This design was run with modified .lib files in place of the original ASAP7 PDK's. Gate delays, capacitances and power were changed (see the excerpt below), so these are not the results of the original ASAP7. The PDK's .lef, .gds and wire RC files are unchanged.

## src/rtl/sntc_ldpc_cword_loader.sv

```systemverilog
// sntc_ldpc_cword_loader: packs W-bit codeword beats into an NN-bit word for the
// syndrome wrapper, captures the returned syndrome and hands codeword, syndrome
// and status downstream over a valid/ready handshake, one frame at a time.
module sntc_ldpc_cword_loader #(
  parameter int unsigned NN = 208,
  parameter int unsigned MM = 168,
  parameter int unsigned W  = 24
) (
  input  logic          clk,
  input  logic          rstn,
  input  logic          clr,
  input  logic          in_valid,
  output logic          in_ready,
  input  logic [W-1:0]  in_data,
  input  logic          in_last,
  output logic [NN-1:0] y_nr_out,
  input  logic [MM-1:0] syn_nr_in,
  output logic          out_valid,
  input  logic          out_ready,
  output logic [NN-1:0] out_cword,
  output logic [MM-1:0] out_syn,
  output logic          out_ok,
  output logic          out_err
);

  localparam int unsigned BEATS = (NN + W - 1) / W;
  localparam int unsigned CNT_W = $clog2(BEATS);
  localparam int unsigned EXT_W = BEATS * W;
  localparam int unsigned IDX_W = $clog2(EXT_W);

  typedef enum logic [1:0] {
    LOAD  = 2'd0,
    CHECK = 2'd1,
    HOLD  = 2'd2
  } state_t;

  state_t             state, state_nx;
  logic [CNT_W-1:0]   cnt, cnt_nx;
  logic [NN-1:0]      pack, pack_nx;
  logic               err, err_nx;
  logic [EXT_W-1:0]   ext;
  logic [IDX_W-1:0]   base;
  logic               last_pos;

  // The packing register feeds the syndrome wrapper directly; no extra stage.
  assign y_nr_out = pack;

  // Next-state, beat packing and framing-error logic.
  always_comb begin
    state_nx = state;
    cnt_nx   = cnt;
    pack_nx  = pack;
    err_nx   = err;
    ext      = EXT_W'(pack);
    base     = IDX_W'(cnt) * IDX_W'(W);
    last_pos = (cnt == CNT_W'(BEATS - 1));

    case (state)
      LOAD: begin
        if (in_valid) begin
          // Write into a beat-aligned extension so the final beat's upper bits
          // fall beyond NN and are dropped by the truncation below.
          ext[base +: W] = in_data;
          pack_nx        = ext[NN-1:0];
          cnt_nx         = cnt + CNT_W'(1);
          if (in_last || last_pos) begin
            cnt_nx   = '0;
            state_nx = CHECK;
            // Early in_last, or a full-length frame without in_last.
            if (in_last != last_pos) err_nx = 1'b1;
          end
        end
      end
      CHECK: begin
        state_nx = HOLD;
      end
      HOLD: begin
        if (out_ready) begin
          state_nx = LOAD;
          pack_nx  = '0;
          err_nx   = 1'b0;
        end
      end
      default: begin
        state_nx = LOAD;
        cnt_nx   = '0;
        pack_nx  = '0;
        err_nx   = 1'b0;
      end
    endcase
  end

  // State, counter, packing register and handshake flags.
  always_ff @(posedge clk or posedge rstn) begin
    if (rstn) begin
      state     <= LOAD;
      cnt       <= '0;
      pack      <= '0;
      err       <= 1'b0;
      in_ready  <= 1'b1;
      out_valid <= 1'b0;
    end else if (clr) begin
      state     <= LOAD;
      cnt       <= '0;
      pack      <= '0;
      err       <= 1'b0;
      in_ready  <= 1'b1;
      out_valid <= 1'b0;
    end else begin
      state     <= state_nx;
      cnt       <= cnt_nx;
      pack      <= pack_nx;
      err       <= err_nx;
      in_ready  <= (state_nx == LOAD);
      out_valid <= (state_nx == HOLD);
    end
  end

  // Result capture while the packed word is stable in CHECK.
  always_ff @(posedge clk or posedge rstn) begin
    if (rstn) begin
      out_cword <= '0;
      out_syn   <= '0;
      out_ok    <= 1'b0;
      out_err   <= 1'b0;
    end else if (clr) begin
      out_cword <= '0;
      out_syn   <= '0;
      out_ok    <= 1'b0;
      out_err   <= 1'b0;
    end else if (state == CHECK) begin
      out_cword <= pack;
      out_syn   <= syn_nr_in;
      out_ok    <= ~|syn_nr_in;
      out_err   <= err;
    end
  end

endmodule

```

## config.mk

```make
export PLATFORM = asap7
export DESIGN_NAME = sntc_ldpc_cword_loader
export DESIGN_NICKNAME = d
export VERILOG_FILES = /design/src/rtl/sntc_ldpc_cword_loader.sv
export SDC_FILE = /design/constraint.sdc
export NUM_CORES = 1
export LEC_CHECK = 0
export CORE_MARGIN = 2.5
export CORE_UTILIZATION = 30
export CORNER = WC
export CTS_CLUSTER_SIZE = 25
export DETAILED_ROUTE_END_ITERATION = 8
export DONT_BUFFER_PORTS = 1
export SLEW_MARGIN = 25
export SYNTH_ARGS = -nofsm -noshare
export SYNTH_HDL_FRONTEND = slang
export SYNTH_SLANG_ARGS = --single-unit
export WC_NLDM_LIB_FILES = /design/modified/asap7sc7p5t_AO_RVT_SS_nldm_211120.lib /design/modified/asap7sc7p5t_INVBUF_RVT_SS_nldm_220122.lib /design/modified/asap7sc7p5t_OA_RVT_SS_nldm_211120.lib /design/modified/asap7sc7p5t_SIMPLE_RVT_SS_nldm_211120.lib /design/modified/asap7sc7p5t_SEQ_RVT_SS_nldm_220123.lib
```

## constraint.sdc

```tcl
# times in ps, capacitances in fF
create_clock -name clk -period 7400 [get_ports clk]
set_input_delay 2220 -clock clk [delete_from_list [all_inputs] [get_ports clk]]
set_output_delay 2220 -clock clk [all_outputs]
set_load 1 [all_outputs]
```

## asap7_excerpts/config.mk

```make
# From asap7/config.mk (excerpt)
# A value set with ?= is a default, which the design's own settings replace.
export DONT_USE_CELLS          = *x1p*_ASAP7* *xp*_ASAP7*
export DONT_USE_CELLS          += SDF* ICG*
export PLACE_DENSITY ?= 0.60
export MIN_ROUTING_LAYER       ?= M2
export MIN_CLK_ROUTING_LAYER   ?= M4
export MAX_ROUTING_LAYER       ?= M7
```

## asap7_excerpts/tech.lef

```lef
# From asap7/lef/asap7_tech_1x_201209.lef (excerpt)
LAYER M2
  TYPE ROUTING ;
  DIRECTION HORIZONTAL ;
  WIDTH 0.018 ;
  PITCH 0.045 0.036 ;
END M2
LAYER M3
  TYPE ROUTING ;
  DIRECTION VERTICAL ;
  PITCH 0.036 ;
  WIDTH 0.018 ;
END M3
LAYER M4
  TYPE ROUTING ;
  DIRECTION HORIZONTAL ;
  PITCH 0.048 ;
  WIDTH 0.024 ;
END M4
LAYER M5
  TYPE ROUTING ;
  DIRECTION VERTICAL ;
  PITCH 0.048 ;
  WIDTH 0.024 ;
END M5
LAYER M6
  TYPE ROUTING ;
  DIRECTION HORIZONTAL ;
  PITCH 0.064 ;
  WIDTH 0.032 ;
END M6
LAYER M7
  TYPE ROUTING ;
  DIRECTION VERTICAL ;
  PITCH 0.064 ;
  WIDTH 0.032 ;
  TYPE ROUTING ;
  DIRECTION VERTICAL ;
END M7
# From asap7/lef/asap7sc7p5t_28_R_1x_220121a.lef (excerpt)
SITE asap7sc7p5t
  CLASS CORE ;
  SIZE 0.054 BY 0.270 ;
END asap7sc7p5t
```

## asap7_excerpts/setRC.tcl

```tcl
# From asap7/setRC.tcl (excerpt)
# kohm/um and fF/um, for estimates until the routed wires are extracted.
set_layer_rc -layer M2 -resistance 4.62311E-02 -capacitance 1.84542E-01
set_layer_rc -layer M3 -resistance 3.63251E-02 -capacitance 1.53955E-01
set_layer_rc -layer M4 -resistance 2.03083E-02 -capacitance 1.89434E-01
set_layer_rc -layer M5 -resistance 1.93005E-02 -capacitance 1.71593E-01
set_layer_rc -layer M6 -resistance 1.18619E-02 -capacitance 1.76146E-01
set_layer_rc -layer M7 -resistance 1.25311E-02 -capacitance 1.47030E-01
set_wire_rc -signal -resistance 3.23151E-02 -capacitance 1.73323E-01
set_wire_rc -clock -resistance 5.13971E-02 -capacitance 1.44549E-01
```

## asap7_excerpts/modified/cells.lib

```liberty
/* modified .lib (not the original values) */
/* Excerpt of the modified library that the flow read. It holds, for a selection of cell families,
   the type with the most total area after synthesis (run 1). Some cells of the worst setup path
   after synthesis (run 1) are included. Some of that path's arcs have their delay table, with only
   the index points near the path's slews and loads. Where several tables fit an arc's edges, the
   slowest sets its delay; tables that set no delay on this path are left out. The other tables are
   samples, cut to their first index points. All files have the units and conditions of the first.
   Everything else is left out. */
/* /design/modified/asap7sc7p5t_AO_RVT_SS_nldm_211120.lib (modified) */
library (asap7sc7p5t_AO_RVT_SS_nldm_211120) {
  delay_model : table_lookup;
  capacitive_load_unit (1,ff);
  leakage_power_unit : "1pW";
  time_unit : "1ps";
  voltage_unit : "1V";
  nom_voltage : 0.63;
  lu_table_template (delay_template_7x7_x1) {
    variable_1 : input_net_transition;
    variable_2 : total_output_net_capacitance;
  }
  power_lut_template (power_template_7x7_x1) {
    variable_1 : input_transition_time;
    variable_2 : total_output_net_capacitance;
  }
  cell (AO22x1_ASAP7_75t_R) {
    area : 0.13122;
    leakage_power () {
      value : 1993.36;
    }
    pin (Y) {
      direction : output;
      function : "(A1 * A2) + (B1 * B2)";
      timing () {
        related_pin : "A1";
        timing_sense : positive_unate;
        timing_type : combinational;
        cell_rise (delay_template_7x7_x1) {
          index_1 ("5, 10, 20");
          index_2 ("0.72, 1.44");
          values ( \
            "22.9996, 27.2834", \
            "24.0232, 28.3066", \
            "25.9752, 30.2539" \
          );
        }
      }
      internal_power () {
        related_pin : "B2";
        when : "(!A1 * !A2 * B1)";
        rise_power (power_template_7x7_x1) {
          index_1 ("5, 10, 20");
          index_2 ("0.72, 1.44, 2.88");
          values ( \
            "0.0916098, 0.0950271, 0.0979852", \
            "0.0898795, 0.0930875, 0.0960936", \
            "0.0868781, 0.089631, 0.0926272" \
          );
        }
      }
    }
    pin (A1) {
      direction : input;
      capacitance : 0.40995;
    }
    pin (A2) {
      direction : input;
      capacitance : 0.449201;
    }
    pin (B1) {
      direction : input;
      capacitance : 0.436376;
    }
    pin (B2) {
      direction : input;
      capacitance : 0.46655;
    }
  }
}
/* /design/modified/asap7sc7p5t_INVBUF_RVT_SS_nldm_220122.lib (modified) */
library (asap7sc7p5t_INVBUF_RVT_SS_nldm_211120) {
  lu_table_template (delay_template_7x7_x1) {
    variable_1 : input_net_transition;
    variable_2 : total_output_net_capacitance;
  }
  power_lut_template (power_template_7x7_x1) {
    variable_1 : input_transition_time;
    variable_2 : total_output_net_capacitance;
  }
  cell (BUFx2_ASAP7_75t_R) {
    area : 0.0729;
    leakage_power () {
      value : 1603.02;
    }
    pin (Y) {
      direction : output;
      function : "A";
      timing () {
        related_pin : "A";
        timing_sense : positive_unate;
        timing_type : combinational;
        cell_rise (delay_template_7x7_x1) {
          index_1 ("20, 40, 80");
          index_2 ("2.88, 5.76, 11.52, 23.04");
          values ( \
            "27.0812, 34.5267, 48.9181, 77.4089", \
            "32.3368, 39.7893, 54.1161, 82.6141", \
            "40.2991, 47.8492, 62.277, 90.6814" \
          );
        }
        cell_fall (delay_template_7x7_x1) {
          index_1 ("40, 80");
          index_2 ("5.76, 11.52, 23.04");
          values ( \
            "40.436, 51.4867, 73.0924", \
            "49.4514, 60.6786, 82.2568" \
          );
        }
      }
    }
    pin (A) {
      direction : input;
      capacitance : 0.552085;
    }
  }
  cell (INVx1_ASAP7_75t_R) {
    area : 0.04374;
    leakage_power () {
      value : 700.086;
    }
    pin (Y) {
      direction : output;
      function : "!A";
      timing () {
        related_pin : "A";
        timing_sense : negative_unate;
        timing_type : combinational;
        cell_rise (delay_template_7x7_x1) {
          index_1 ("5, 10");
          index_2 ("0.72, 1.44, 2.88");
          values ( \
            "11.3271, 16.6706, 27.2217", \
            "13.3443, 18.7246, 29.2879" \
          );
        }
      }
      internal_power () {
        related_pin : "A";
        rise_power (power_template_7x7_x1) {
          index_1 ("5, 10");
          index_2 ("0.72, 1.44, 2.88");
          values ( \
            "0.139982, 0.142143, 0.14368", \
            "0.135981, 0.139061, 0.140872" \
          );
        }
      }
    }
    pin (A) {
      direction : input;
      capacitance : 0.856574;
    }
  }
}
/* /design/modified/asap7sc7p5t_OA_RVT_SS_nldm_211120.lib (modified) */
library (asap7sc7p5t_OA_RVT_SS_nldm_211120) {
  lu_table_template (delay_template_7x7_x1) {
    variable_1 : input_net_transition;
    variable_2 : total_output_net_capacitance;
  }
  cell (OAI22x1_ASAP7_75t_R) {
    area : 0.1458;
    leakage_power () {
      value : 3902.79;
    }
    pin (Y) {
      direction : output;
      function : "(!A1 * !A2) + (!B1 * !B2)";
      timing () {
        related_pin : "B1";
        timing_sense : negative_unate;
        timing_type : combinational;
        when : "(A1 * A2 * !B2)";
        cell_rise (delay_template_7x7_x1) {
          index_1 ("10, 20, 40");
          index_2 ("0.72, 1.44");
          values ( \
            "20.0164, 24.9245", \
            "22.7034, 27.6092", \
            "27.4103, 32.8613" \
          );
        }
      }
    }
    pin (A1) {
      direction : input;
      capacitance : 0.966646;
    }
    pin (A2) {
      direction : input;
      capacitance : 1.10229;
    }
    pin (B1) {
      direction : input;
      capacitance : 0.882171;
    }
    pin (B2) {
      direction : input;
      capacitance : 1.0177;
    }
  }
}
/* /design/modified/asap7sc7p5t_SIMPLE_RVT_SS_nldm_211120.lib (modified) */
library (asap7sc7p5t_SIMPLE_RVT_SS_nldm_211120) {
  lu_table_template (delay_template_7x7_x1) {
    variable_1 : input_net_transition;
    variable_2 : total_output_net_capacitance;
  }
  cell (AND2x2_ASAP7_75t_R) {
    area : 0.08748;
    leakage_power () {
      value : 2258.46;
    }
    pin (Y) {
      direction : output;
      function : "(A * B)";
    }
    pin (A) {
      direction : input;
      capacitance : 0.55042;
    }
    pin (B) {
      direction : input;
      capacitance : 0.603177;
    }
  }
  cell (AND2x4_ASAP7_75t_R) {
    area : 0.1458;
    pin (Y) {
      direction : output;
      function : "(A * B)";
      timing () {
        related_pin : "B";
        timing_sense : positive_unate;
        timing_type : combinational;
        cell_rise (delay_template_7x7_x1) {
          index_1 ("20, 40, 80, 160");
          index_2 ("2.88, 5.76");
          values ( \
            "40.2688, 47.3855", \
            "48.093, 55.1959", \
            "59.2682, 66.5798", \
            "74.6728, 82.2923" \
          );
        }
      }
    }
    pin (A) {
      direction : input;
      capacitance : 1.17196;
    }
    pin (B) {
      direction : input;
      capacitance : 1.12529;
    }
  }
  cell (AND3x1_ASAP7_75t_R) {
    area : 0.08748;
    pin (Y) {
      direction : output;
      function : "(A * B * C)";
      timing () {
        related_pin : "C";
        timing_sense : positive_unate;
        timing_type : combinational;
        cell_rise (delay_template_7x7_x1) {
          index_1 ("20, 40");
          index_2 ("1.44, 2.88");
          values ( \
            "55.0272, 68.0352", \
            "59.8509, 72.8322" \
          );
        }
      }
    }
    pin (A) {
      direction : input;
      capacitance : 0.674862;
    }
    pin (B) {
      direction : input;
      capacitance : 0.628694;
    }
    pin (C) {
      direction : input;
      capacitance : 0.627722;
    }
  }
  cell (NAND2x1_ASAP7_75t_R) {
    area : 0.08748;
    leakage_power () {
      value : 1611.44;
    }
    pin (Y) {
      direction : output;
      function : "(!A) + (!B)";
      timing () {
        related_pin : "A";
        timing_sense : negative_unate;
        timing_type : combinational;
        cell_fall (delay_template_7x7_x1) {
          index_1 ("20, 40");
          index_2 ("2.88, 5.76");
          values ( \
            "20.0953, 30.4692", \
            "24.3616, 34.932" \
          );
        }
      }
    }
    pin (A) {
      direction : input;
      capacitance : 0.943397;
    }
    pin (B) {
      direction : input;
      capacitance : 0.942933;
    }
  }
  cell (NOR2x1_ASAP7_75t_R) {
    area : 0.08748;
    leakage_power () {
      value : 1704.19;
    }
    pin (Y) {
      direction : output;
      function : "(!A * !B)";
      timing () {
        related_pin : "A";
        timing_sense : negative_unate;
        timing_type : combinational;
        cell_rise (delay_template_7x7_x1) {
          index_1 ("5, 10, 20");
          index_2 ("0.72, 1.44");
          values ( \
            "15.4786, 20.6402", \
            "17.2902, 22.4902", \
            "20.4264, 25.6652" \
          );
        }
      }
    }
    pin (A) {
      direction : input;
      capacitance : 1.27868;
    }
    pin (B) {
      direction : input;
      capacitance : 1.29969;
    }
  }
  cell (OR4x1_ASAP7_75t_R) {
    area : 0.10206;
    leakage_power () {
      value : 1373.82;
    }
    pin (Y) {
      direction : output;
      function : "(A) + (B) + (C) + (D)";
      timing () {
        related_pin : "A";
        timing_sense : positive_unate;
        timing_type : combinational;
        cell_rise (delay_template_7x7_x1) {
          index_1 ("5, 10");
          index_2 ("0.72, 1.44");
          values ( \
            "19.3332, 24.2272", \
            "21.2126, 26.1075" \
          );
        }
      }
    }
    pin (A) {
      direction : input;
      capacitance : 0.703565;
    }
    pin (B) {
      direction : input;
      capacitance : 0.647548;
    }
    pin (C) {
      direction : input;
      capacitance : 0.642433;
    }
    pin (D) {
      direction : input;
      capacitance : 0.666681;
    }
  }
  cell (TIEHIx1_ASAP7_75t_R) {
    area : 0.04374;
    leakage_power () {
      value : 1.19623;
    }
    pin (H) {
      direction : output;
      function : "1";
    }
  }
  cell (XNOR2x2_ASAP7_75t_R) {
    area : 0.16038;
    leakage_power () {
      value : 4329.55;
    }
    pin (Y) {
      direction : output;
      function : "(A * B) + (!A * !B)";
      timing () {
        related_pin : "A";
        timing_sense : positive_unate;
        timing_type : combinational;
        when : "B";
        cell_rise (delay_template_7x7_x1) {
          index_1 ("5, 10, 20");
          index_2 ("1.44, 2.88");
          values ( \
            "35.1262, 41.6088", \
            "36.584, 43.0688", \
            "39.4571, 45.9301" \
          );
        }
      }
    }
    pin (A) {
      direction : input;
      capacitance : 1.21796;
    }
    pin (B) {
      direction : input;
      capacitance : 1.15937;
    }
  }
}
/* /design/modified/asap7sc7p5t_SEQ_RVT_SS_nldm_220123.lib (modified) */
library (asap7sc7p5t_SEQ_RVT_SS_nldm_220123) {
  lu_table_template (delay_template_7x7) {
    variable_1 : input_net_transition;
    variable_2 : total_output_net_capacitance;
  }
  power_lut_template (passive_power_template_7x1) {
    variable_1 : input_transition_time;
  }
  cell (DFFASRHQNx1_ASAP7_75t_R) {
    area : 0.37908;
    leakage_power () {
      value : 6046.63;
    }
    pin (QN) {
      direction : output;
      function : "IQN";
      timing () {
        related_pin : "CLK";
        timing_sense : non_unate;
        timing_type : rising_edge;
        cell_rise (delay_template_7x7) {
          index_1 ("5, 10");
          index_2 ("0.72, 1.44");
          values ( \
            "54.296, 60.1502", \
            "55.6222, 61.487" \
          );
        }
      }
    }
    pin (CLK) {
      direction : input;
      capacitance : 0.494739;
      internal_power () {
        when : "(!D * !RESETN * !SETN * !QN)";
        rise_power (passive_power_template_7x1) {
          index_1 ("5, 10, 20");
          values ( \
            "0.254722, 0.252835, 0.249847" \
          );
        }
      }
    }
    pin (D) {
      direction : input;
      capacitance : 0.601705;
    }
    pin (RESETN) {
      direction : input;
      capacitance : 0.802588;
    }
    pin (SETN) {
      direction : input;
      capacitance : 1.17011;
    }
    ff (IQN,IQNN) {
      clear : "!SETN";
      clocked_on : "CLK";
      next_state : "!D";
      preset : "!RESETN";
    }
  }
}
```

(results with the modified .lib)
**Word-level counts from Yosys, hierarchy flattened**

Index checks and enable logic that the tools add are counted.

- Bits in registers: 595
- Output and inout port bits: 588

- Add/subtract/negate cells: 2
- Multiply operators: 1
- Equal/unequal tests: 11
- Shifts and indexed selects: 2
- Muxes and demuxes: 30
- Reductions and logical operators: 10

Operator list:

| kind | count |
|---|---|
| 208-bit two-way mux | 5 |
| 208-bit one-hot mux with 3 select lines | 1 |
| 168-bit two-way mux | 2 |
| 216-bit bitwise mux | 1 |
| 24-bit by 10-bit variable shift with 216-bit output (first input constant) | 1 |
| 24-bit by 10-bit variable part select with 216-bit output | 1 |
| 168-bit OR reduction | 1 |
| 4-bit two-way mux | 3 |
| 3-bit != test (second input constant) | 4 |
| 1-bit two-way mux | 11 |
| 8-bit negator with 10-bit output | 1 |
| 2-bit two-way mux | 4 |
| 4-bit one-hot mux with 2 select lines | 1 |
| 2-bit one-hot mux with 3 select lines | 1 |
| 4-bit by 2-bit multiplier with 5-bit output (second input constant) | 1 |
| 5-bit AND reduction | 1 |
| 4-bit by 1-bit adder with 4-bit output (second input constant) | 1 |
| 2-bit equality test (second input constant) | 2 |
| 4-bit equality test (second input constant) | 1 |
| 2-bit zero test | 2 |
| 1-bit one-hot mux with 3 select lines | 1 |
| 3-bit AND reduction | 1 |
| 2-bit by 1-bit equality test with 1-bit output (second input constant) | 1 |
| 2-bit by 1-bit != test with 1-bit output (second input constant) | 1 |
| other kinds (7) | 7 |

**Longest topological paths before layout**

Gate-level depths: netlist (run 1).

- Depth after elaboration: 7
- Gate-level depth with buffers: 9

**Worst setup path after synthesis (run 1)**

No wires, ideal clock.

- Kind: input-to-reg
- Start point: input clr
- End point: register pack[162], in the netlist y_nr_out[162]
- Library setup time: 30.0 ps
- Arrival time: 2,506.8 ps
- Required time: 7,370.0 ps
- Setup slack: 4,863.1 ps
- Stages on the path: 7
- Buffers on the path: 2
- Cells stage by stage: INVx1 AND3x1 AND2x4 BUFx2 NAND2x1 BUFx2 OAI22x1

- Word-level cells in the longest chain between the ends: 2
- Elaborated cells between the ends (all ways): 5
- Those cells by class: eq/ne: 3; mux: 1; reduce/logical: 1

Ends and longest elaborated chain:

| what | line | text |
|---|---|---|
| from (decl) | 11 | `input logic clr,` |
| 3-bit != test (no source line) / 2-bit != test (equally long branches) | - |  |
| 3-bit AND reduction (no source line) | - |  |
| to (signal assigned) | 112 | `pack <= pack_nx;` |
| to (decl) | 39 | `logic [NN-1:0] pack, pack_nx;` |

Several ways; a longest one is shown, not always the timed one.
A chain may end at the register's enable or synchronous reset.

**Worst setup path in the final report (run 1)**

- Start point: input clr
- End point: register out_syn[17]

- Word-level cells in the longest chain between the ends: 1
- Elaborated cells between the ends (all ways): 2
- Those cells by class: mux: 1; reduce/logical: 1

Ends and longest elaborated chain:

| what | line | text |
|---|---|---|
| 168-bit two-way mux / 2-bit nonzero test (equally long branches) | - |  |
| to (signal assigned) | 133 | `out_syn <= syn_nr_in;` |
| to (decl) | 21 | `output logic [MM-1:0] out_syn,` |

Several ways; a longest one is shown, not always the timed one.

**The excerpt's cells in the synthesized netlist (run 1)**

Instances and area:

| library cell | count | total area (um2) |
|---|---|---|
| DFFASRHQNx1 | 594 | 225.174 |
| AO22x1 | 394 | 51.701 |
| INVx1 | 601 | 26.288 |
| OAI22x1 | 170 | 24.786 |
| BUFx2 | 135 | 9.842 |
| NAND2x1 | 38 | 3.324 |
| OR4x1 | 31 | 3.164 |
| AND2x2 | 36 | 3.149 |
| AND3x1 | 35 | 3.062 |
| NOR2x1 | 16 | 1.400 |
| AND2x4 | 4 | 0.583 |
| XNOR2x2 | 2 | 0.321 |
| TIEHIx1 | 1 | 0.044 |
| types not in the excerpt (26) | 231 | 26.302 |
| total | 2,288 | 379.138 |

**Worst setup path after synthesis (run 1), arc by arc**

No wires, ideal clock.

- Kind: input-to-reg
- Input arrival: 2,220.0 ps

Arc by arc:

| library cell | timing arc | transitions | input slew (ps) | fanout | load (fF) | arc delay (ps) |
|---|---|---|---|---|---|---|
| INVx1 | A -> Y | fall -> rise | 0.0 | 3 | 1.78 | 17.1 |
| AND3x1 | C -> Y | rise -> rise | 32.8 | 3 | 2.59 | 68.5 |
| AND2x4 | B -> Y | rise -> rise | 58.9 | 6 | 4.95 | 58.6 |
| BUFx2 | A -> Y | rise -> rise | 33.6 | 10 | 6.08 | 38.9 |
| NAND2x1 | A -> Y | rise -> fall | 37.5 | 6 | 4.75 | 30.7 |
| BUFx2 | A -> Y | fall -> fall | 42.9 | 10 | 8.80 | 46.9 |
| OAI22x1 | B1 -> Y | fall -> rise | 38.8 | 1 | 0.60 | 26.2 |

- Arrival time: 2,506.8 ps
- Required time: 7,370.0 ps
- Setup slack: 4,863.1 ps

(results with the modified .lib)
==> results.tsv, run 1 <==
stage	metric	value	unit
clocking	holdBufCountCts	0	
route	wire_per_inst	4.261	um
global_routing	gr-usage-all-layers	9.294	%
worst_setup_path	worstSetupStartpointType	primary input	
place	dp_hpwl	10.51	mm
finish	diodes	0	
worst_setup_path	cp.required	7476	ps
synthesis	synth-seq-cells	594	
place	dp.cells	3091	
synthesis	synth_cells	2288	
route	drtAntennaViolNets	0	
worst_setup_path	worstPathArrival	2640	ps
route	via_count	26680	
sta	max_freq	390.0	MHz
clocking	postCtsSetupBuffers	0	
pwr	pwr-share-comb	13.2	%
sta	period_share	34.65	%
pwr	p_sw_share	30.70	%
die	core_area	0.001245	sq mm
finish	ff_latch_area	225.2	sq um
worst_setup_path	reg2reg_slack	6759	ps
synthesis	synth_cell_type_count	39	
pwr	p_sw	0.04158	mW
route	drt_iter0_drc	827	
worst_setup_path	crit_fanout	64	
worst_setup_path	crit_type	primary input to flip-flop	
synthesis	ys_seq_area_share	59.39	%
synthesis	syn-cell-area	379.1	sq um
synthesis	yosys_warnings	1	
finish	fin_cells	3167	
sta	finalSetupViolations	0	
die	placementRows	130	
global_routing	grt_overflow	0	
pwr	peakVddDrop	0.1906	mV
clocking	cts_max_path_buffers	3	
die	ioPinCount	786	
worst_setup_path	crit_path_end_kind	flip-flop	
sta	tns	0	ps
finish	fillers	5694	
route	drcViolationCount	0	
outcome	status	finished clean	
route	routed_wl	13.49	mm
finish	layout_commonest_cell	INVx1	
sta	slew_violations	0	
pwr	power.share.clock	46.9	%
clocking	cts_tree	built	
sta	period_minus_slack	2564	ps
finish	final_nets	3015	
route	drt-vias-per-instance	8.424	
pwr	internal-power	0.08940	mW
finish	drive_gt1_share	7.709	%
flow_run	drv_cap	0	
die	die_w	40.55	um
place	io_buffer_count	0	
sta	worst_slew_pin_slew	250.1	ps
clocking	cts.sinks	594	
clocking	cts_root_buf	BUFx8	
die	die-area	0.001644	sq mm
clocking	htree_levels	2	
global_routing	grt_max_degree	144	
global_routing	grt_pass1_vias	21040	
finish	areaGrowthSynthToFinish	11.99	%
pwr	power_density	319.0	mW/mm^2
sta	timing.slew.headroom	21.84	%
finish	final_cell_mix	INVx1, DFFASRHQNx1, TIEHIx1, AO22x1, OAI22x1	
finish	multi_input_area	114.7	sq um
pwr	seqPwrFrac	39.9	%
sta	final_hold_viol_count	0	
clocking	numCtsBuffers	36	
clocking	clk_pin_slew_worst_paths	18	ps
die	initial_core_util	30.45	%
place	gp_congestion	0.5762	
clocking	cts_resized	0	
route	dr.pass1.iters	4	
die	die_y	40.55	um
global_routing	grt_first_pass_wirelength	17.73	mm
clocking	clock_latency	107	ps
sta	rsz0062_at_grt	no	
sta	timing.clock.skew	11.34	ps
pwr	leakage	4457	nW
synthesis	synth.avg_cell_area	0.1657	sq um
worst_hold_path	hold_class	flip-flop to flip-flop	
## synthesized netlist by cell type (all sizes together)
library cell,number,area share (%)
AOI22,24,0.92
AO31,2,0.12
XNOR2,2,0.085
XOR2,2,0.085
OAI21,10,0.31
NAND3,1,0.042
NOR2,19,0.48
OAI22,170,6.5
AO32,21,0.65
OA21,25,0.67
AND2,41,1.0
OA22,2,0.077
AND3,35,0.81
AO22,394,14
AOI21,24,0.74
OR4,31,0.83
NAND2,38,0.88
AND4,5,0.13
NOR3,1,0.042
TIEHI,1,0.012
AND5,1,0.031
INV,604,7.0
OA31,1,0.058
AO21,34,0.78
OA211,7,0.22
BUF,160,3.4
OR5,22,0.68
OR2,7,0.16
OR3,10,0.23
DFFASRHQN,594,59
## through the flow
step | hold slack [ps] | total power [mW] | setup slack [ps] | instance area (sq um) | utilization (%)
after floorplan | 62.93 | 0.07058 | 845.4 | 405.1 | -
after global placement | 65.57 | 0.07173 | 4724 | 404.6 | 32.49
after detailed placement | 65.28 | 0.07202 | 4724 | 406.6 | 32.65
after CTS | 65.00 | 0.1354 | 4837 | 420.2 | 33.75
after global routing | 67.19 | 0.1392 | 4830 | 424.6 | 34.10
final | 65.23 | 0.1354 | 4836 | 424.6 | 34.10
## per-layer routing
layer | wire (um) | track usage [%]
M7 | 0 | 0
M6 | 25 | 0.03313
M5 | 681 | 2.687
M4 | 2659 | 7.785
M3 | 5837 | 16.93
M2 | 4291 | 18.73
## registers in the layout (all words and copies together) (netlist names)
register / flops
out_syn: 168
err: 1
out_valid: 1
out_ok: 1
out_err: 1
state: 1
cnt: 4
out_cword: 208
y_nr_out: 208
in_ready: 1
## worst paths after layout
check / startpoint / cells after the start / to
max: clr / 9 / out_syn[17]$_DFFE_PP0P_
min: y_nr_out[9]$_DFFE_PP0P_ / 1 / y_nr_out[9]$_DFFE_PP0P_
max reg2reg: cnt[0]$_DFFE_PP0P_ / 6 / y_nr_out[131]$_DFFE_PP0P_
min reg2reg: y_nr_out[9]$_DFFE_PP0P_ / 1 / y_nr_out[9]$_DFFE_PP0P_
max in group asynchronous: rstn / 4 / y_nr_out[8]$_DFFE_PP0P_
min in group asynchronous: rstn / 1 / out_syn[118]$_DFFE_PP0P_
## power by group through the flow
stage	Sequential, mW	Clock, mW	Combinational [mW]
6_report	0.0540	0.0636	0.0179
4_1_cts	0.0540	0.0644	0.0170
5_1_grt	0.0540	0.0666	0.0187
3_3_place_gp	0.0550	0	0.0167
2_1_floorplan	0.0551	0	0.0155
3_5_place_dp	0.0550	0	0.0170
## final cells by class
class	instances	area share, %
repair buffers	58	2.136
multi-input cells	929	27.01
flip-flops and latches	594	53.03
well taps	326	2.239
tie cells	594	6.119
clock inverters	13	0.3228
clock buffers	49	2.891
inverters	604	6.253
## logic make-up (layout without fill, tap and decap cells)
family                 after synthesis  after routing  share of synthesized area [%]
AO/OA/AOI/OAI                      714            714                          24.72
AND/OR/NAND/NOR                    211            211                          5.353
other                                1            594                        0.01154
buffers and inverters              764            724                          10.36
XOR/XNOR                             4              4                         0.1692
flip-flops                         594            594                          59.39
## worst max-delay path, stage by stage
cell	delay, ps
INVx1	24
AND3x1	53
BUFx5	34
BUFx16f	27
BUFx16f	41
BUFx5	57
BUFx16f	39
BUFx16f	31
AO22x1	36
Note: power is estimated with default switching activity, not from simulation.
==> run 2: changes to the inputs <==
--- a/config.mk
+++ b/config.mk
@@ -5,6 +5,7 @@
 export SDC_FILE = /design/constraint.sdc
 export NUM_CORES = 1
 export LEC_CHECK = 0
+export ABC_AREA = 1
 export CORE_MARGIN = 2.5
 export CORE_UTILIZATION = 30
 export CORNER = WC
==> constraint.sdc (replaced) <==
# times in ps, capacitances in fF
create_clock -name clk -period 2430 [get_ports clk]
set_input_delay 729 -clock clk [delete_from_list [all_inputs] [get_ports clk]]
set_output_delay 729 -clock clk [all_outputs]
set_load 1 [all_outputs]
(results with the modified .lib)
==> run 2 against run 1 <==
  * Critical path depth fell by 1
  * Final area rose by 8.6%
  * Combinational power grew to 8.2 times the previous value
  * Worst hold slack worse by 0.86 ps
  * Die area grew 8.7%
  * First-iteration DRC count decreased by 6.8%
  * Sequential cell count unchanged
  * Critical endpoint is now y_nr_out[27]$_DFFE_PP0P_
  * Largest cell class unchanged
  * Largest power group unchanged
==> results.tsv, run 2 <==
stage	metric	value	unit
finish	areaGrowthSynthToFinish	10.68	%
worst_setup_path	r2r_start	cnt[1]$_DFFE_PP0P_	
pwr	peakVddDrop	0.7416	mV
synthesis	synth-seq-cells	594	
place	io_buffer_count	0	
synthesis	ys.flop_type	DFFASRHQNx1	
die	die_y	42.27	um
die	core_area	0.001376	sq mm
worst_setup_path	crit_path_end_kind	flip-flop	
finish	fillers	6369	
sta	worst_slew_pin_slew	232.4	ps
worst_setup_path	worstPathArrival	1224	ps
synthesis	async_reset_ff_share	100.0	%
global_routing	gr-usage-all-layers	9.278	%
worst_setup_path	reg2reg_slack	1569	ps
worst_setup_path	critical-path-max-stage-delay	119	ps
place	gp_congestion	0.5949	
worst_setup_path	cp.required	2505	ps
die	placementRows	137	
clocking	numCtsBuffers	37	
finish	drive_gt1_share	7.160	%
finish	layout_commonest_cell	INVx1	
die	die_w	42.27	um
clocking	htree_levels	2	
route	drt-vias-per-instance	7.949	
worst_setup_path	reg2regPathDepth	11	
place	dp_hpwl	11.59	mm
route	routed_wl	14.60	mm
flow_run	drv_cap	0	
finish	diodes	0	
synthesis	ys_seq_area_share	54.04	%
pwr	internal-power	0.3029	mW
sta	rsz0062_at_grt	no	
pwr	p_sw	0.1994	mW
sta	tns	0	ps
synthesis	yosys_warnings	1	
clocking	clock_latency	107	ps
worst_setup_path	r2r_end	y_nr_out[92]$_DFFE_PP0P_	
route	via_count	29150	
synthesis	yosysTopAreaCellShare	54.04	%
sta	max_freq	870.5	MHz
clocking	cts_root_buf	BUFx8	
worst_setup_path	worstSetupStartpointType	primary input	
synthesis	yosysMostFrequentCell	INVx1	
synthesis	synth_cells	2777	
clocking	cts_tree	built	
sta	timing.clock.skew	11.65	ps
pwr	seqPwrFrac	33.6	%
route	drt_iter0_drc	771	
die	initial_core_util	30.28	%
synthesis	synth.avg_cell_area	0.1501	sq um
worst_hold_path	hold_start	err$_DFFE_PP0P_	
global_routing	grt_util_m4	6.107	%
sta	slew_violations	0	
pwr	pwr-share-comb	28.8	%
global_routing	grt_pass1_vias	23810	
worst_hold_path	hold_class	flip-flop to flip-flop	
finish	ff_latch_area	225.2	sq um
worst_setup_path	slowest_stage	BUFx2	
worst_setup_path	path_common_cell	NAND2x1	
clocking	clk_pin_slew_worst_paths	19	ps
die	ioPinCount	786	
worst_hold_path	hold-path-endpoint	err$_DFFE_PP0P_	
worst_setup_path	crit_path_cell_trace	NOR2x2 -> NAND2x1 -> NAND2x1 -> BUFx2 -> NOR2x1 -> NAND3x1 -> NAND3x1 -> NAND2x1	
route	wire_per_inst	3.982	um
clocking	cts_max_path_buffers	3	
sta	finalSetupViolations	0	
route	dr.pass1.iters	4	
outcome	status	finished clean	
finish	multi_input_area	149.5	sq um
clocking	cts_resized	0	
die	die-area	0.001787	sq mm
synthesis	synthTopCellsByArea	DFFASRHQNx1, AO22x1, INVx1	
pwr	power.share.clock	37.7	%
place	placed_area	443.7	sq um
worst_setup_path	crit_fanout	29	
synthesis	synth_cell_type_count	34	
pwr	leakage	4929	nW
route	drcViolationCount	0	
synthesis	syn-cell-area	416.7	sq um
worst_hold_path	whs_path_depth	1	
sta	period_minus_slack	1149	ps
worst_setup_path	crit_type	primary input to flip-flop	
global_routing	busiest_layer	M2	
finish	final_cell_mix	INVx1, DFFASRHQNx1, TIEHIx1, AO22x1, NAND2x1	
global_routing	grt_overflow	0	
sta	final_hold_viol_count	0	
finish	final_nets	3498	
clocking	holdBufCountCts	0	
clocking	cts.sinks	594	
finish	final_cell_area	461.2	sq um
pwr	p_sw_share	39.32	%
synthesis	synthTopCellsByCount	INVx1, DFFASRHQNx1, AO22x1	
pwr	power_density	1100	mW/mm^2
global_routing	grt_max_degree	190	
global_routing	grt_first_pass_wirelength	19.36	mm
sta	timing.slew.headroom	27.37	%
global_routing	grt_util_m2	18.09	%
sta	period_share	47.28	%
route	drtAntennaViolNets	0	
clocking	postCtsSetupBuffers	0	
global_routing	m3_usage	18.06	%
worst_setup_path	critPathLaunch	clr	
synthesis	synth_area_leader_cell	DFFASRHQNx1	
==> run 2: changes by cell type in the layout (fill, tap and decap cells not counted), moves of 68 or more <==
cell and delta:
INVx1 +68, AO21x1 +101, NAND2x1 +210, OAI21x1 +81
OAI22x1 -160, NOR2x1 +102
==> run 2: worst max-delay path by stage <==
stage	to	slack, ps	cells past startpoint
after floorplan	in_ready$_DFF_PP1_	249	1
after global placement	out_cword[115]$_DFFE_PP0P_	1108	6
after detailed placement	out_cword[29]$_DFFE_PP0P_	1108	6
after CTS	out_cword[105]$_DFFE_PP0P_	1221	6
after global routing	y_nr_out[30]$_DFFE_PP0P_	1273	8
final	y_nr_out[27]$_DFFE_PP0P_	1281	8
==> run 2: cells by family after synthesis <==
logic type	count (synthesis)	synth area share [%]
other cells	1	0.01050
buf+inv	837	10.07
simple gates	564	13.21
compound gates	781	22.68
flops	594	54.04
==> run 2: cell type report <==
type	instances	share of cell area, %
Timing Repair Buffer	50	1.517
Tap cell	343	2.169
Clock inverter	19	0.3699
Sequential cell	594	48.82
Tie cell	594	5.633
Clock buffer	44	2.535
Inverter	678	6.531
Multi-Input combinational cell	1345	32.42
==> run 2: layer usage <==
| layer | wire length (um) | vias up |
|---|---|---|
| M2 | 4565 | 16760 |
| M7 | 0 | - |
| M4 | 2330 | 548 |
| M1 | - | 9375 |
| M3 | 6716 | 2461 |
| M5 | 988 | 4 |
| M6 | 0 | 0 |
==> run 2: stage by stage <==
step                cells  hold WS [ps]  utilization, %  setup slack [ps]  power (mW)
finish               3667         64.38           33.51              1281      0.5072
global route         3667         69.41           33.51              1273      0.5219
CTS                  3648         66.39           33.21              1221      0.5054
detailed placement   3585         66.40           32.24              1108      0.3146
global placement     3585         66.12           32.23              1108      0.3144
floorplan            3370         60.60               -             249.0      0.2969
==> run 2: worst max-delay path, delay by kind of cell <==
kind | cells | cell delay [ps]
buf+inv | 1 | 119
simple gates | 7 | 352
==> run 2: power by group through the flow <==
stage / sequential [mW] / combinational, mW / clock [mW]
finish: 0.170 / 0.146 / 0.191
global route: 0.170 / 0.151 / 0.200
CTS: 0.170 / 0.141 / 0.194
detailed placement: 0.173 / 0.141 / 0
floorplan: 0.173 / 0.123 / 0
global placement: 0.173 / 0.141 / 0
==> run 3: changes to the inputs <==
--- a/config.mk
+++ b/config.mk
@@ -5,7 +5,7 @@
 export SDC_FILE = /design/constraint.sdc
 export NUM_CORES = 1
 export LEC_CHECK = 0
-export ABC_AREA = 1
+export ABC_AREA = 0
 export CORE_MARGIN = 2.5
 export CORE_UTILIZATION = 30
 export CORNER = WC
==> constraint.sdc (replaced) <==
# times in ps, capacitances in fF
create_clock -name clk -period 1090 [get_ports clk]
set_input_delay 327 -clock clk [delete_from_list [all_inputs] [get_ports clk]]
set_output_delay 327 -clock clk [all_outputs]
set_load 1 [all_outputs]
(results with the modified .lib)
==> run 3 against run 2 <==
  * Setup slack got worse by 830 ps
  * Combinational power decreased by 28%
  * Wire length decreased by 7.9%
  * Non-clock buffer count decreased by 9
  * Global-route usage about the same
  * Clock power increased by 130%
  * Worst hold slack improved by 1.2 ps
  * Critical path depth decreased by 3
  * Clock-buffer cell count increased by 1
  * Sequential share of layout area increased by 4.2 points
  * Final cell count decreased by 14%
  * Die area decreased by 8.0%
==> results.tsv, run 3 (same netlist as run 1, synthesis figures left out) <==
stage	metric	value	unit
finish	final_nets	2999	
die	die_y	40.55	um
worst_setup_path	crit_fanout	41	
route	wire_per_inst	4.260	um
finish	final_cell_mix	INVx1, DFFASRHQNx1, TIEHIx1, AO22x1, OAI22x1	
pwr	power_density	2138	mW/mm^2
sta	rsz0062_at_grt	no	
pwr	leakage	4467	nW
clocking	numCtsBuffers	37	
sta	timing.clock.skew	10.83	ps
place	io_buffer_count	0	
clocking	clock_latency	107	ps
place	dp_hpwl	10.52	mm
sta	timing.slew.headroom	22.28	%
sta	worst_slew_pin_slew	248.7	ps
worst_setup_path	r2r_start	cnt[0]$_DFFE_PP0P_	
worst_setup_path	crit_type	flip-flop to flip-flop	
worst_setup_path	reg2regPathDepth	5	
worst_setup_path	slowest_stage	OA21x2	
finish	areaGrowthSynthToFinish	12.02	%
clocking	postCtsSetupBuffers	0	
pwr	p_total	0.9081	mW
route	drtAntennaViolNets	0	
route	drt-vias-per-instance	8.356	
clocking	cts.sinks	594	
global_routing	grt_overflow	0	
clocking	clk_pin_slew_worst_paths	20	ps
die	die_w	40.55	um
pwr	peakVddDrop	1.108	mV
outcome	status	finished clean	
worst_hold_path	hold-path-endpoint	y_nr_out[9]$_DFFE_PP0P_	
sta	final_hold_viol_count	0	
route	dr.pass1.iters	4	
worst_setup_path	r2r_end	y_nr_out[196]$_DFFE_PP0P_	
worst_hold_path	whs_path_depth	1	
clocking	cts_root_buf	BUFx8	
clocking	cts_tree	built	
worst_setup_path	cpLargestDelayFamily	simple AND/OR/NAND/NOR gates	
global_routing	grt_first_pass_wirelength	17.71	mm
global_routing	grt_pass1_vias	21000	
sta	period_minus_slack	642.3	ps
route	drt_iter0_drc	739	
clocking	cts_resized	0	
sta	period_share	58.93	%
die	placementRows	130	
finish	fin_util	34.11	%
sta	timing.hold.ws	65.54	ps
worst_hold_path	hold_start	y_nr_out[9]$_DFFE_PP0P_	
flow_run	drv_cap	0	
worst_setup_path	reg2reg_slack	448	ps
sta	max_freq	1557	MHz
die	die-area	0.001644	sq mm
route	routed_wl	13.45	mm
finish	layout_commonest_cell	INVx1	
die	core_area	0.001245	sq mm
finish	diodes	0	
clocking	cts_max_path_buffers	3	
worst_setup_path	crit_path_end_kind	flip-flop	
place	gp_congestion	0.5719	
finish	drive_gt1_share	7.350	%
route	drcViolationCount	0	
worst_setup_path	worstPathArrival	733	ps
route	via_count	26370	
sta	tns	0	ps
worst_setup_path	path_buf_inv	1	
sta	finalSetupViolations	0	
worst_setup_path	worstSetupStartpointType	flip-flop	
sta	slew_violations	0	
global_routing	grt_max_degree	173	
clocking	holdBufCountCts	0	
worst_hold_path	hold_class	flip-flop to flip-flop	
worst_setup_path	crit_path_cell_trace	BUFx2 -> AND2x4 -> AND3x1 -> OA21x2 -> OAI22x1	
global_routing	gr-usage-all-layers	9.278	%
worst_setup_path	cp.required	1180	ps
die	ioPinCount	786	
die	initial_core_util	30.45	%
worst_setup_path	critical-path-max-stage-delay	139	ps
clocking	htree_levels	2	
run 3: cell count changes in the layout (fill, tap and decap cells not counted), sizes merged, moves of 20 or more:
| cell | previous run | this run |
|---|---|---|
| AND3 | 4 | 35 |
| AO21 | 135 | 34 |
| AO32 | 41 | 21 |
| AOI21 | 72 | 24 |
| INV | 696 | 624 |
| NAND2 | 252 | 38 |
| NAND3 | 61 | 1 |
| NOR2 | 122 | 19 |
| OA21 | 3 | 25 |
| OAI21 | 91 | 10 |
| OAI22 | 10 | 170 |
| OR2 | 70 | 7 |
| OR4 | 0 | 31 |
run 3: cell type report:
class	count	area (sq um)
fillers	5663	820.6
flip-flops and latches	594	225.2
multi-input cells	929	114.7
inverters	604	26.90
tie cells	594	25.98
clock buffers	45	12.35
well taps	326	9.506
repair buffers	41	7.902
clock inverters	23	2.231
run 3: metal layers:
layer  up-vias  GRT usage [%]  wire length, um
M4         470          7.794             2681
M1        8102              -                -
M6           2              0                4
M3        2649          16.59             5720
M7           -              0                0
M5          14          2.934              742
M2       15140          18.84             4297
run 3: where the power goes:
group	total, mW	internal, mW	switching, mW
clock	0.446	0.235	0.211
combinational	0.105	0.0277	0.0743
sequential	0.357	0.351	0.00427
run 3: metrics by stage:
| stage | worst slack [ps] | std cells | area [sq um] |
|---|---|---|---|
| detailed placement | 385.0 | 3080 | 406.6 |
| global placement | 373.7 | 3072 | 405.0 |
| finish | 447.7 | 3156 | 424.7 |
| global route | 440.0 | 3156 | 424.7 |
| floorplan | 28.05 | 2881 | 405.1 |
| CTS | 463.8 | 3148 | 421.2 |
run 3: how the worst max path moves through the flow:
stage | cells after the start | end | slack (ps) | from
floorplan | 1 | in_ready$_DFF_PP1_ | 28 | rstn
detailed placement | 5 | out_ok$_DFFE_PP0P_ | 385 | syn_nr_in[10]
CTS | 5 | y_nr_out[194]$_DFFE_PP0P_ | 464 | cnt[0]$_DFFE_PP0P_
finish | 5 | y_nr_out[196]$_DFFE_PP0P_ | 448 | cnt[0]$_DFFE_PP0P_
global placement | 5 | y_nr_out[198]$_DFFE_PP0P_ | 374 | clr
global route | 5 | y_nr_out[196]$_DFFE_PP0P_ | 440 | cnt[0]$_DFFE_PP0P_
run 3: worst reg2reg max path: cells and delay by family (launching register included):
kind,cells,stage delay (ps)
buffers and inverters,1,106
and+or+nand+nor,2,233
DFF,1,84
AOI/OAI and AO/OA,2,202
